[src/rtl/spi_pkg.sv]
// Shared constants for the SPI register-write controller: frame size,
// FSM state encoding and the peripheral's register map.
package spi_pkg;

   localparam int FRAME_BITS = 16;
   localparam int BIT_CNT_W  = 5;

   typedef enum logic [2:0] {
      IDLE,
      SETUP,
      SHIFT_HI,
      SHIFT_LO,
      HOLD,
      GAP
   } spi_state_e;

   localparam logic [6:0] ADDR_EN_OUT_7_0  = 7'h00;
   localparam logic [6:0] ADDR_EN_OUT_15_8 = 7'h01;
   localparam logic [6:0] ADDR_EN_PWM_7_0  = 7'h02;
   localparam logic [6:0] ADDR_EN_PWM_15_8 = 7'h03;
   localparam logic [6:0] ADDR_PWM_DUTY    = 7'h04;

endpackage

[src/rtl/spi_controller_if.sv]
// Host request bus plus serial pins of the SPI controller.
// The master modport is the host side; the slave modport is the controller.
interface spi_controller_if;
   import spi_pkg::*;

   logic       start;
   logic       rw;
   logic [6:0] addr;
   logic [7:0] wdata;
   logic       nCS;
   logic       SCLK;
   logic       COPI;
   logic       busy;
   logic       done;

   modport master (
      output start, rw, addr, wdata,
      input  nCS, SCLK, COPI, busy, done
   );

   modport slave (
      input  start, rw, addr, wdata,
      output nCS, SCLK, COPI, busy, done
   );

endinterface

[src/rtl/spi_phase_timer.sv]
// Free-running phase timer: a down-counter that reloads to CLK_DIV-1 and
// strobes tc_o once every CLK_DIV cycles; load_i holds it at the reload value.
module spi_phase_timer #(
   parameter int CLK_DIV = 4
) (
   input  logic clk,
   input  logic rst,
   input  logic load_i,
   output logic tc_o
);

   localparam int CNT_W = $clog2(CLK_DIV + 1);
   localparam logic [CNT_W-1:0] RELOAD = CNT_W'(CLK_DIV - 1);

   logic [CNT_W-1:0] cnt_q, cnt_d;

   always_comb begin
      cnt_d = cnt_q - CNT_W'(1);
      if (load_i || (cnt_q == '0)) begin
         cnt_d = RELOAD;
      end
   end

   always_ff @(posedge clk) begin
      if (rst) begin
         cnt_q <= '0;
      end else begin
         cnt_q <= cnt_d;
      end
   end

   assign tc_o = (cnt_q == '0);

endmodule

[src/rtl/spi_controller.sv]
// SPI mode-0 frame transmitter: latches {rw, addr, wdata} and shifts it out
// MSB first with CLK_DIV-cycle half periods; every pin comes from a flop.
//
// state    | meaning
// IDLE     | nCS high, waiting for start
// SETUP    | nCS low, first bit on COPI, SCLK low
// SHIFT_HI | SCLK high, peripheral samples COPI
// SHIFT_LO | SCLK low, next bit presented
// HOLD     | SCLK low after last bit, COPI held
// GAP      | nCS high recovery time, still busy
module spi_controller
   import spi_pkg::*;
#(
   parameter int CLK_DIV = 4
) (
   input logic              clk,
   input logic              rst,
   spi_controller_if.slave  bus
);

   if (CLK_DIV < 3 || CLK_DIV > 255) begin : g_clk_div_check
      $error("spi_controller: CLK_DIV must be within 3..255");
   end

   spi_state_e              state_q, state_d;
   logic [FRAME_BITS-1:0]   shreg_q, shreg_d;
   logic [BIT_CNT_W-1:0]    bit_cnt_q, bit_cnt_d;
   logic ncs_q, ncs_d, sclk_q, sclk_d, copi_q, copi_d;
   logic busy_q, busy_d, done_q, done_d;
   logic tc;
   logic frame_active;

   spi_phase_timer #(.CLK_DIV(CLK_DIV)) u_phase_timer (
      .clk    (clk),
      .rst    (rst),
      .load_i (state_q == IDLE),
      .tc_o   (tc)
   );

   always_comb begin
      state_d   = state_q;
      shreg_d   = shreg_q;
      bit_cnt_d = bit_cnt_q;
      done_d    = 1'b0;
      unique case (state_q)
         IDLE: begin
            if (bus.start) begin
               state_d   = SETUP;
               shreg_d   = {bus.rw, bus.addr, bus.wdata};
               bit_cnt_d = '0;
            end
         end
         SETUP, SHIFT_LO: begin
            if (tc) begin
               state_d   = SHIFT_HI;
               bit_cnt_d = bit_cnt_q + BIT_CNT_W'(1);
            end
         end
         SHIFT_HI: begin
            if (tc) begin
               if (bit_cnt_q == BIT_CNT_W'(FRAME_BITS)) begin
                  state_d = HOLD;
               end else begin
                  state_d = SHIFT_LO;
                  shreg_d = {shreg_q[FRAME_BITS-2:0], 1'b0};
               end
            end
         end
         HOLD: begin
            if (tc) state_d = GAP;
         end
         GAP: begin
            if (tc) begin
               state_d = IDLE;
               done_d  = 1'b1;
            end
         end
         default: state_d = IDLE;
      endcase

      // Pins are decoded from the next state so they can be registered.
      frame_active = (state_d inside {SETUP, SHIFT_HI, SHIFT_LO, HOLD});
      ncs_d  = ~frame_active;
      sclk_d = (state_d == SHIFT_HI);
      copi_d = frame_active ? shreg_d[FRAME_BITS-1] : 1'b0;
      busy_d = (state_d != IDLE);
   end

   always_ff @(posedge clk) begin
      if (rst) begin
         state_q   <= IDLE;
         shreg_q   <= '0;
         bit_cnt_q <= '0;
         ncs_q     <= 1'b1;
         sclk_q    <= 1'b0;
         copi_q    <= 1'b0;
         busy_q    <= 1'b0;
         done_q    <= 1'b0;
      end else begin
         state_q   <= state_d;
         shreg_q   <= shreg_d;
         bit_cnt_q <= bit_cnt_d;
         ncs_q     <= ncs_d;
         sclk_q    <= sclk_d;
         copi_q    <= copi_d;
         busy_q    <= busy_d;
         done_q    <= done_d;
      end
   end

   assign bus.nCS  = ncs_q;
   assign bus.SCLK = sclk_q;
   assign bus.COPI = copi_q;
   assign bus.busy = busy_q;
   assign bus.done = done_q;

endmodule
[src/flat_wrapper.sv]
// flat-port wrapper written by rule: the top's interface ports become plain ports
module spi_controller_flat import spi_pkg::*;
#(
   parameter int CLK_DIV = 4
)
  (clk, rst, bus_start, bus_rw, bus_addr, bus_wdata, bus_nCS, bus_SCLK, bus_COPI, bus_busy, bus_done);
  spi_controller_if bus_i ();
  input logic clk;
  input logic rst;
  input wire logic [$bits(bus_i.start)-1:0] bus_start;
  input wire logic [$bits(bus_i.rw)-1:0] bus_rw;
  input wire logic [$bits(bus_i.addr)-1:0] bus_addr;
  input wire logic [$bits(bus_i.wdata)-1:0] bus_wdata;
  output wire logic [$bits(bus_i.nCS)-1:0] bus_nCS;
  output wire logic [$bits(bus_i.SCLK)-1:0] bus_SCLK;
  output wire logic [$bits(bus_i.COPI)-1:0] bus_COPI;
  output wire logic [$bits(bus_i.busy)-1:0] bus_busy;
  output wire logic [$bits(bus_i.done)-1:0] bus_done;
  assign bus_i.start = bus_start;
  assign bus_i.rw = bus_rw;
  assign bus_i.addr = bus_addr;
  assign bus_i.wdata = bus_wdata;
  assign bus_nCS = bus_i.nCS;
  assign bus_SCLK = bus_i.SCLK;
  assign bus_COPI = bus_i.COPI;
  assign bus_busy = bus_i.busy;
  assign bus_done = bus_i.done;
  spi_controller #(.CLK_DIV(CLK_DIV)) u_core (.clk(clk), .rst(rst), .bus(bus_i));
endmodule
[config.mk]
export PLATFORM = asap7
export DESIGN_NAME = spi_controller_flat
export DESIGN_NICKNAME = d
export VERILOG_FILES = /design/src/rtl/spi_pkg.sv /design/src/rtl/spi_controller_if.sv /design/src/rtl/spi_phase_timer.sv /design/src/rtl/spi_controller.sv /design/src/flat_wrapper.sv
export SDC_FILE = /design/constraint.sdc
export NUM_CORES = 1
export LEC_CHECK = 0
export BUFFER_PORTS_ARGS = -buffer_cell BUFx3_ASAP7_75t_R
export CAP_MARGIN = 30
export CORE_ASPECT_RATIO = 0.7
export CORE_UTILIZATION = 52
export CORNER = BC
export CTS_CLUSTER_SIZE = 10
export DETAILED_ROUTE_END_ITERATION = 16
export PLACE_DENSITY = 0.86
export SETUP_SLACK_MARGIN = 30.0
export SLEW_MARGIN = 15
export SYNTH_ARGS = -nofsm -noshare
export SYNTH_HDL_FRONTEND = slang
export SYNTH_SLANG_ARGS = --single-unit
[constraint.sdc]
# times in ps, capacitances in fF
create_clock -name clk -period 180 [get_ports clk]
set_clock_uncertainty 15 [all_clocks]
set_input_delay 18 -clock clk [delete_from_list [all_inputs] [get_ports clk]]
set_output_delay 18 -clock clk [all_outputs]
set_load 10 [all_outputs]
======== Word level (Yosys, flattened, before mapping) ========
Index checks and enable logic that the tools add are counted.
cells by class
  $add $sub $neg .......................... 2
  equality and inequality tests ........... 14
  mux-type cells .......................... 16
  bitwise gates (word level) .............. 2
  reduce and logical (&&, ||, !) cells .... 13
operators with widths
  kind                 count
  $mux 16              3
  $pmux 16 s2          1
  $mux 3               6
  $pmux 3 s5           1
  $eq 3x2->1 const B   4
  $mux 5               2
  $pmux 5 s2           1
  $eq 3x3->1 const B   3
  $reduce_or 2->1      4
  $eq 3x1->1 const B   2
  $logic_not 3->1      2
  $add 5x1->5 const B  1
  $eq 5x5->1 const B   1
  $ne 2x1->1 const B   2
  $ne 2x2->1 const B   2
  $reduce_and 4->1     1
  $reduce_bool 2->1    2
  $reduce_bool 4->1    1
  $reduce_and 3->1     1
  $reduce_bool 3->1    1
  $sub 3x1->3 const B  1
  $mux 2               1
  $not 1->1            2
  $logic_or 1x1->1     1
  $mux 1               1
word-level totals
  register bits ........................... 32
  input port bits ......................... 19
  logic and storage cells ................. 58

======== Logic depth before layout (Yosys ltp) ========
Gate-level depths: netlist of the first run.
  depth after elaboration ................. 8
  depth in mapped cells ................... 6
  depth with buffers taken out ............ 4

======== Hierarchy ========
A second synthesis of the first run with hierarchy kept.
second synthesis, totals
  cells, all modules ...................... 162
  area total of the unflattened synthesis .. 23.197 µm²
by module, submodules not included
  module           times used  cells each  area each (µm²)  sequential area each (µm²)
  spi_controller   1           152         21.608           8.456
  spi_phase_timer  1           10          1.589            0.875

======== Worst setup path before layout of the first run ========
OpenSTA, ideal clock, no wires.
  path kind ............................... reg-to-reg
  start point ............................. reg u_core.u_phase_timer.cnt_q[0]
  end point ............................... reg u_core.shreg_q[0]
  setup time .............................. 7.0 ps
  data arrival time ....................... 160.0 ps
  required time ........................... 158.0 ps
  path slack .............................. -2.0 ps
  stages on the path, launching flop included .. 6
  period minus slack after synthesis ...... 182.0 ps
  cell sequence ........................... DFFHQNx1 AND3x4 AND4x2 BUFx6f AOI211x1 OA21x2
between the ends
  longest elaborated chain between the ends .. 3
ends and longest elaborated chain
  item                               line                   source
  start: declaration                 spi_phase_timer.sv:15  logic [CNT_W-1:0] cnt_q, cnt_d;
  start signal: assignment           spi_phase_timer.sv:28  cnt_q <= cnt_d;
  $logic_not 3->1                    spi_phase_timer.sv:32  assign tc_o = (cnt_q == '0);
  $ne 2x1->1 (no source line)        -
  $reduce_and 4->1 (no source line)  -
  end signal: assignment             spi_controller.sv:101  shreg_q <= shreg_d;
  end: declaration                   spi_controller.sv:26   logic [FRAME_BITS-1:0] shreg_q, shreg_d;
Every way passes these cells.
A chain may end at the register's enable or synchronous reset.

======== Worst setup path after layout of the first run ========
  start point ............................. reg u_core.u_phase_timer.cnt_q[2]
  end point ............................... reg u_core.shreg_q[1]
Same word-level chain as after synthesis.

==> results of run 1 <==
[worst max-delay path: cells and delay by family (launching register included)]
| kind | cells | cell delay [ps] |
|---|---|---|
| compound gates | 2 | 31 |
| buf+inv | 1 | 18 |
| flops | 1 | 53 |
| simple gates | 2 | 50 |
[final cells by class]
type,count,share of cell area
multi-input combinational,136,0.426
sequential,32,0.251
timing repair buffer,99,0.247
tap,42,0.0327
clock buffer,8,0.0253
inverter,14,0.0179
[kinds of logic after synthesis]
logic type / synth area share
buf+inv: 0.0814
flops: 0.354
simple gates: 0.259
xor+xnor: 0.0122
compound gates: 0.293
[metrics by stage]
| step | hold slack, ps | utilization |
|---|---|---|
| 2_1_floorplan | 7.02 | - |
| 5_1_grt | 0.150 | 0.780 |
| 4_1_cts | 0.0134 | 0.741 |
| 3_5_place_dp | 22.7 | 0.633 |
| 6_report | 0.992 | 0.780 |
| 3_3_place_gp | 22.4 | 0.633 |
[sequential cells by signal (all words and copies together) (netlist names)]
signal                      flops
u_core.bus.COPI                 1
u_core.bus.busy                 1
u_core.bus.done                 1
u_core.shreg_q                 16
u_core.u_phase_timer.cnt_q      3
u_core.state_q                  3
u_core.bus.nCS                  1
u_core.bit_cnt_q                5
u_core.bus.SCLK                 1
[cell usage after synthesis, types with 3 or more instances]
| library cell | number | area [µm²] |
|---|---|---|
| AO221x1 | 14 | 2.04 |
| AND2x2 | 7 | 0.612 |
| AND4x1 | 6 | 0.612 |
| OR5x1 | 18 | 2.10 |
| BUFx3 | 5 | 0.437 |
| AND3x1 | 5 | 0.437 |
| NAND2x1 | 23 | 2.01 |
| AOI211x1 | 4 | 0.700 |
| AO21x1 | 4 | 0.350 |
| INVx1 | 14 | 0.612 |
| OA21x2 | 19 | 1.94 |
| DFFHQNx1 | 32 | 9.33 |
| OR4x1 | 3 | 0.306 |
| BUFx2 | 13 | 0.948 |
| OA211x2 | 3 | 0.350 |
| AOI21x1 | 18 | 2.10 |
[repair_timing]
action,CTS,global route
endpoints found under the setup margin,30,32
gates cloned,7,1
resized for setup,31,16
hold endpoints to repair,25,6
pin swaps,14,11
hold buffers,23,6
setup buffers,10,8
[routing by layer]
layer,wire [µm],vias to the layer above,share of wire
M4,102,22,0.14
M5,14,0,0.019
M2,233,1307,0.32
M1,-,927,-
M3,374,259,0.52
M6,0,0,0
M7,0,-,0
[power groups by stage]
| stage | Combinational (mW) | Sequential, mW | Clock [mW] |
|---|---|---|---|
| floorplan | 0.122 | 0.310 | 0 |
| finish | 0.228 | 0.303 | 0.225 |
| CTS | 0.203 | 0.302 | 0.222 |
| global placement | 0.156 | 0.311 | 0 |
| global route | 0.234 | 0.304 | 0.231 |
| detailed placement | 0.157 | 0.311 | 0 |
[worst paths after layout]
| kind | startpoint | end | slack, ps | cells past startpoint |
|---|---|---|---|---|
| setup / recovery | u_core.u_phase_timer.cnt_q[2] | u_core.shreg_q[1] | 0.7 | 5 |
| hold / removal | bus_wdata[6] | u_core.shreg_q[6] | 1 | 5 |
| setup reg to reg | u_core.u_phase_timer.cnt_q[2] | u_core.shreg_q[1] | 0.7 | 5 |
| hold reg to reg | u_core.shreg_q[7] | u_core.shreg_q[7] | 34 | 2 |
==> flow_metrics.tcl, run 1 <==
set metrics [dict create \
    outcome "finished, final reports clean" \
    layout-drive-gt1-share 0.547 \
    leakage_nw 26.0 \
    synth_area_um2 26.3 \
    ys_types 24 \
    crit_path_start_kind "register" \
    top_usage_layer "M2" \
    finalCritPeriodShare 0.996 \
    setup_violations 0 \
    wl_per_cell_um 2.19 \
    gp_congestion 0.525 \
    dp.cells 268 \
    switching_share 0.293 \
    finalNonFillerCells 331 \
    fin_setup_tns_ps 0 \
    clockPowerShare 0.298 \
    antenna_left 0 \
    m4_usage 0.0419 \
    grt_pass1_vias 2264 \
    crit_fanout 6 \
    yosysSeqAreaShare 0.354 \
    max_freq_ghz 5.58 \
    total_power_mw 0.756 \
    die_x_um 10.5 \
    grtUsagem3 0.222 \
    async_flop_share 0 \
    crit_arrival_ps 193 \
    syn_inst 199 \
    ys.flop_type "DFFHQNx1" \
    clock_path_buffers 2 \
    final_max_slew_viol_count 0 \
    overflow 0 \
    ir_drop_v 0.00714 \
    drt_pass1_iterations 5 \
    place_area_um2 30.4 \
    num-nets-final 307 \
    die_y_um 7.95 \
    htree_levels 2 \
    crit_path_end_kind "register" \
    synth_seq_cells 32 \
    regArea_um2 9.40 \
    totalWireLength_um 724 \
    yosys_warnings 1 \
    dieArea_um2 83.6 \
    area_growth_pct 42.4 \
    power.switching_mw 0.221 \
    numCtsBuffers 5 \
    portBuffers 23 \
    layout_common_cells "BUFx3, BUFx2, DFFHQNx1, OA21x2" \
    core_area_um2 48.1 \
    min_period_ps 179 \
    critPathRequiredTime_ps 194 \
    clk_latency_ps 40 \
    setup_ws_ps 0.673 \
    syn_avg_cell_area_um2 0.132 \
    grt_start_max_net_pins 18 \
    path_cells "AND3x4 > AND4x2 > BUFx6f > AO221x1 > AOI21x1" \
    seqPwrFrac 0.401 \
    drt_iter0_drc 76 \
    ios 24 \
    grt_use_total 0.107 \
    path_class "register to register" \
    rsz0062_at_grt "yes" \
    p_int_mw 0.535 \
    slowest_stage "DFFHQNx2" \
    drc 0 \
    syn_nets 218 \
    hold_path.class "input pin to register" \
    grt.m2_usage 0.224 \
    path_clk_slew_ps 22 \
    combPwrFrac 0.302 \
    dpl.hpwl_um 367 \
    root_buffer "BUFx2" \
    nFillCells 193 \
    post-place-ws_ps -0.136 \
    stdcell_area_um2 37.5 \
    grt_pass1_wl_um 1090 \
    critPathMaxStageDelay_ps 53 \
    hold_viol_final 0 \
    worst_pin_slew_ps 45.1 \
    antenna_cells 0 \
    avgViaCountPerCell 7.60 \
    rows 21 \
    drv_cap 0 \
    clkSinkCount 32 \
    final_common_cell "BUFx3" \
    cts_tree "built" \
    start_util 0.548 \
    multiInputGateArea_um2 16.0 \
    routed-via-count 2515 \
    power_density_nw_per_um2 20200 \
    relSlewSlack 0.859 \
]
No activity file was read; power rests on OpenSTA's default activity.
==> run 2, diff against run 1 <==
--- a/config.mk
+++ b/config.mk
@@ -12,7 +12,7 @@
 export CORNER = BC
 export CTS_CLUSTER_SIZE = 10
 export DETAILED_ROUTE_END_ITERATION = 16
-export PLACE_DENSITY = 0.86
+export PLACE_DENSITY = 0.84
 export SETUP_SLACK_MARGIN = 30.0
 export SLEW_MARGIN = 15
 export SYNTH_ARGS = -nofsm -noshare
==> flow_metrics.tcl, run 2 (synthesized netlist as in run 1, its figures left out) <==
set metrics [dict create \
    area_growth_pct 31.4 \
    drt_pass1_iterations 4 \
    htree_levels 2 \
    r2r-end "u_core.shreg_q[0]" \
    start_util 0.548 \
    combPwrFrac 0.303 \
    final_max_slew_viol_count 0 \
    antenna_cells 0 \
    wl_m2_um 231 \
    die_x_um 10.5 \
    avgViaCountPerCell 7.52 \
    min_period_ps 176 \
    fin_setup_tns_ps 0 \
    wl_m4_um 81 \
    wl_m3_um 305 \
    crit_arrival_ps 197 \
    p_int_mw 0.453 \
    ir_drop_v 0.00715 \
    path_clk_slew_ps 23 \
    antenna_left 0 \
    dieArea_um2 83.6 \
    num-nets-final 287 \
    cts_tree "built" \
    dp.cells 267 \
    leakage_nw 23.0 \
    regMostFlops "u_core.shreg_q" \
    ios 24 \
    die_y_um 7.95 \
    clockPowerShare 0.236 \
    grt_pass1_vias 1984 \
    crit_path_end_kind "register" \
    worst_hold_path.num_cells 5 \
    hold_path.class "input pin to register" \
    outcome "finished, final reports clean" \
    post-place-ws_ps 6.62 \
    portBuffers 23 \
    path_class "register to register" \
    drt_iter0_drc 99 \
    clk_latency_ps 37 \
    dpl.hpwl_um 374 \
    totalWireLength_um 628 \
    setup_violations 0 \
    whs_endpoint "u_core.shreg_q[4]" \
    crit_fanout 8 \
    drc 0 \
    switching_share 0.309 \
    min_from "bus_wdata[4]" \
    finalNonFillerCells 310 \
    seqPwrFrac 0.461 \
    final_core_util 0.720 \
    critPathRequiredTime_ps 202 \
    power.switching_mw 0.202 \
    setup_ws_ps 4.39 \
    rows 21 \
    grt_use_total 0.0893 \
    numCtsBuffers 5 \
    clock_path_buffers 2 \
    grt_pass1_wl_um 943 \
    final_common_cell "BUFx3" \
    reg2reg_depth 5 \
    drv_cap 0 \
    nFillCells 230 \
    root_buffer "BUFx2" \
    gp_congestion 0.553 \
    relSlewSlack 0.761 \
    max_freq_ghz 5.69 \
    reg_top3 "u_core.shreg_q: 16 flops, u_core.bit_cnt_q: 5 flops" \
    grt_start_max_net_pins 22 \
    finalCritPeriodShare 0.976 \
    crit_path_start_kind "register" \
    overflow 0 \
    clkSinkCount 32 \
    largest_reg_flops 16 \
    wl_per_cell_um 2.03 \
    hold_viol_final 0 \
    layout-drive-gt1-share 0.496 \
    timing.rr.start "u_core.u_phase_timer.cnt_q[1]" \
    layout_common_cells "BUFx3, DFFHQNx1, BUFx2, NAND2x1, OA21x2" \
    core_area_um2 48.1 \
    stdcell_area_um2 34.6 \
    power_density_nw_per_um2 18900 \
    r2r_setup_slack_ps 4 \
    routed-via-count 2332 \
    place_area_um2 30.3 \
    worst_pin_slew_ps 76.6 \
    rsz0062_at_grt "yes" \
]
[run 2: changes by cell type in the layout (fill, tap and decap cells not counted), sizes merged]
cell | before | now
AND3 | 7 | 6
AND4 | 8 | 7
BUF | 107 | 88
[run 2: stage by stage]
step	hold WS, ps	total power [mW]
after global routing	1.11	0.666
after detailed placement	31.7	0.470
after floorplan	7.02	0.433
after global placement	31.3	0.469
final	1.22	0.655
after CTS	0.265	0.637
[run 2: timing repair]
action | CTS | global route
pin swaps | 25 | 17
setup buffers | 6 | 7
hold buffers | 17 | 1
resized for setup | 13 | 9
hold endpoints to repair | 21 | 2
cloned | 3 | 2
setup endpoints to repair | 30 | 32
[run 2: worst max-delay path by stage]
stage                               end  cells past startpoint                           from  slack [ps]
global placement      u_core.shreg_q[7]                      5            u_core.bit_cnt_q[0]           7
floorplan             u_core.shreg_q[0]                      5  u_core.u_phase_timer.cnt_q[0]           3
finish                u_core.shreg_q[0]                      5  u_core.u_phase_timer.cnt_q[1]           4
CTS                 u_core.bit_cnt_q[0]                      5  u_core.u_phase_timer.cnt_q[0]           6
detailed placement    u_core.shreg_q[0]                      5  u_core.u_phase_timer.cnt_q[2]           7
global route          u_core.shreg_q[1]                      5  u_core.u_phase_timer.cnt_q[1]           2
[run 2: per-layer routing]
layer / share of wire / global-route usage
M5: 0.016 / 0.0141
M2: 0.37 / 0.215
M4: 0.13 / 0.0304
M7: 0 / 0
M3: 0.49 / 0.173
M6: 0 / 0
[run 2: worst max-delay path, cell delays in order (launching register included)]
cell and delay [ps]:
DFFHQNx2 53, AND3x4 24, AND4x2 31, BUFx6f 18
AOI211x1 14, OA21x2 19
[run 2: final cells by class]
type | instances | area [µm²] | share of cell area
clock buffers | 7 | 0.598 | 0.0173
inverters | 14 | 0.642 | 0.0185
multi-input cells | 134 | 15.3 | 0.443
flip-flops and latches | 32 | 9.39 | 0.271
well taps | 42 | 1.22 | 0.0354
repair buffers | 81 | 7.41 | 0.214
[run 2: power by group through the flow]
stage | sequential, mW | clock [mW] | combinational (mW)
floorplan | 0.310 | 0 | 0.122
finish | 0.302 | 0.155 | 0.199
global route | 0.303 | 0.160 | 0.204
CTS | 0.301 | 0.154 | 0.182
global placement | 0.311 | 0 | 0.158
detailed placement | 0.311 | 0 | 0.159
==> run 3, diff against run 2 <==
--- a/config.mk
+++ b/config.mk
@@ -12,9 +12,9 @@
 export CORNER = BC
 export CTS_CLUSTER_SIZE = 10
 export DETAILED_ROUTE_END_ITERATION = 16
-export PLACE_DENSITY = 0.84
+export PLACE_DENSITY = 0.77
 export SETUP_SLACK_MARGIN = 30.0
-export SLEW_MARGIN = 15
+export SLEW_MARGIN = 20
 export SYNTH_ARGS = -nofsm -noshare
 export SYNTH_HDL_FRONTEND = slang
 export SYNTH_SLANG_ARGS = --single-unit
==> flow_metrics.tcl, run 3 (synthesized netlist as in run 1, its figures left out) <==
set metrics [dict create \
    root_buffer "BUFx2" \
    crit_path_end_kind "register" \
    hold-worst-slack_ps 1.12 \
    final_common_cell "BUFx3" \
    avgViaCountPerCell 7.36 \
    clk_latency_ps 38 \
    setup_ws_ps 0.241 \
    gp_congestion 0.570 \
    num-nets-final 294 \
    hold_path.class "input pin to register" \
    hold_viol_final 0 \
    setup_violations 0 \
    ios 24 \
    post-place-ws_ps 0.0750 \
    largest_reg_flops 16 \
    worst_pin_slew_ps 48.8 \
    ir_drop_v 0.00771 \
    grt_pass1_vias 2090 \
    drt_pass1_iterations 4 \
    dpl.hpwl_um 391 \
    die_x_um 10.5 \
    place_area_um2 30.3 \
    regArea_um2 9.37 \
    min_period_ps 180 \
    layout-drive-gt1-share 0.504 \
    core_area_um2 48.1 \
    numCtsBuffers 5 \
    total_power_mw 0.662 \
    start_util 0.548 \
    antenna_cells 0 \
    cts_tree "built" \
    max_freq_ghz 5.56 \
    worst_hold_path.num_cells 5 \
    nFillCells 211 \
    layout_common_cells "BUFx3, BUFx2, DFFHQNx1, NAND2x1, OA21x2" \
    timing.rr.start "u_core.state_q[2]" \
    critPathRequiredTime_ps 193 \
    power_density_nw_per_um2 18700 \
    drv_cap 0 \
    reg_top3 "u_core.shreg_q: 16 flops, u_core.bit_cnt_q: 5 flops" \
    r2r_setup_slack_ps 0.2 \
    antenna_left 0 \
    whs_endpoint "u_core.shreg_q[7]" \
    path_class "register to register" \
    wl_per_cell_um 1.98 \
    clock_path_buffers 2 \
    routed-via-count 2339 \
    min_from "bus_wdata[7]" \
    reg2reg_depth 6 \
    multiInputGateArea_um2 15.4 \
    startpoint "u_core.state_q[2]" \
    finalCritPeriodShare 0.999 \
    relSlewSlack 0.848 \
    stdcell_area_um2 35.4 \
    overflow 0 \
    grt_use_total 0.0935 \
    crit_path_start_kind "register" \
    htree_levels 2 \
    rsz0062_at_grt "yes" \
    die_y_um 7.95 \
    final_max_slew_viol_count 0 \
    portBuffers 23 \
    grt_pass1_wl_um 985 \
    crit_fanout 8 \
    r2r-end "u_core.shreg_q[15]" \
    totalWireLength_um 630 \
    regMostFlops "u_core.shreg_q" \
    drt_iter0_drc 104 \
    drc 0 \
    dieArea_um2 83.6 \
    grt_start_max_net_pins 18 \
    area_growth_pct 34.6 \
    leakage_nw 23.9 \
    path_clk_slew_ps 22 \
    rows 21 \
    outcome "finished, final reports clean" \
    clkSinkCount 32 \
    crit_arrival_ps 192 \
]
[run 3: final cells by class]
class | instances | share of cell area
clock buffer | 8 | 0.0177
inverter | 14 | 0.0177
multi-input combinational | 134 | 0.435
sequential | 32 | 0.265
tap | 42 | 0.0346
timing repair buffer | 88 | 0.230
[run 3: worst max-delay path by stage]
stage,endpoint,cells past startpoint
floorplan,u_core.shreg_q[0],5
global placement,u_core.shreg_q[8],5
detailed placement,u_core.shreg_q[12],5
CTS,u_core.bus.COPI,6
global route,u_core.shreg_q[8],5
finish,u_core.shreg_q[15],6
[run 3: per-stage QoR]
stage | std cells | TNS, ps | util
finish | 318 | 0 | 0.737
CTS | 312 | 0 | 0.721
global placement | 268 | 0 | 0.631
floorplan | 199 | 0 | -
detailed placement | 268 | 0 | 0.631
global route | 318 | -18.3 | 0.737
[run 3: report_power, final]
group,leakage [nW],total [mW],switching (mW),internal (mW)
clock network,0.391,0.159,0.0948,0.0647
logic,18.2,0.202,0.0988,0.103
registers,5.30,0.301,0.0119,0.289
total,23.9,0.662,0.205,0.457
[run 3: worst max-delay path: stages, from the launching register on]
cell      delay, ps
DFFHQNx1         50
BUFx3            19
AND4x2           30
BUFx6f           18
NAND2x2           8
AND4x1           17
AOI211x1         12
[run 3: timing repair]
| item | CTS | global route |
|---|---|---|
| setup buffers | 12 | 4 |
| gates resized for setup | 18 | 7 |
| pin swaps | 22 | 8 |
| gates cloned | 1 | 1 |
| hold buffers | 23 | 1 |
| endpoints found under the hold margin | 20 | 1 |
| endpoints found under the setup margin | 30 | 30 |
[run 3: routing by layer]
metal	vias to the layer above	GRT usage	routed length, µm
M1	896	-	-
M2	1194	0.198	203
M3	219	0.194	311
M4	30	0.0352	94
M5	0	0.0276	20
M6	0	0	0
M7	-	0	0
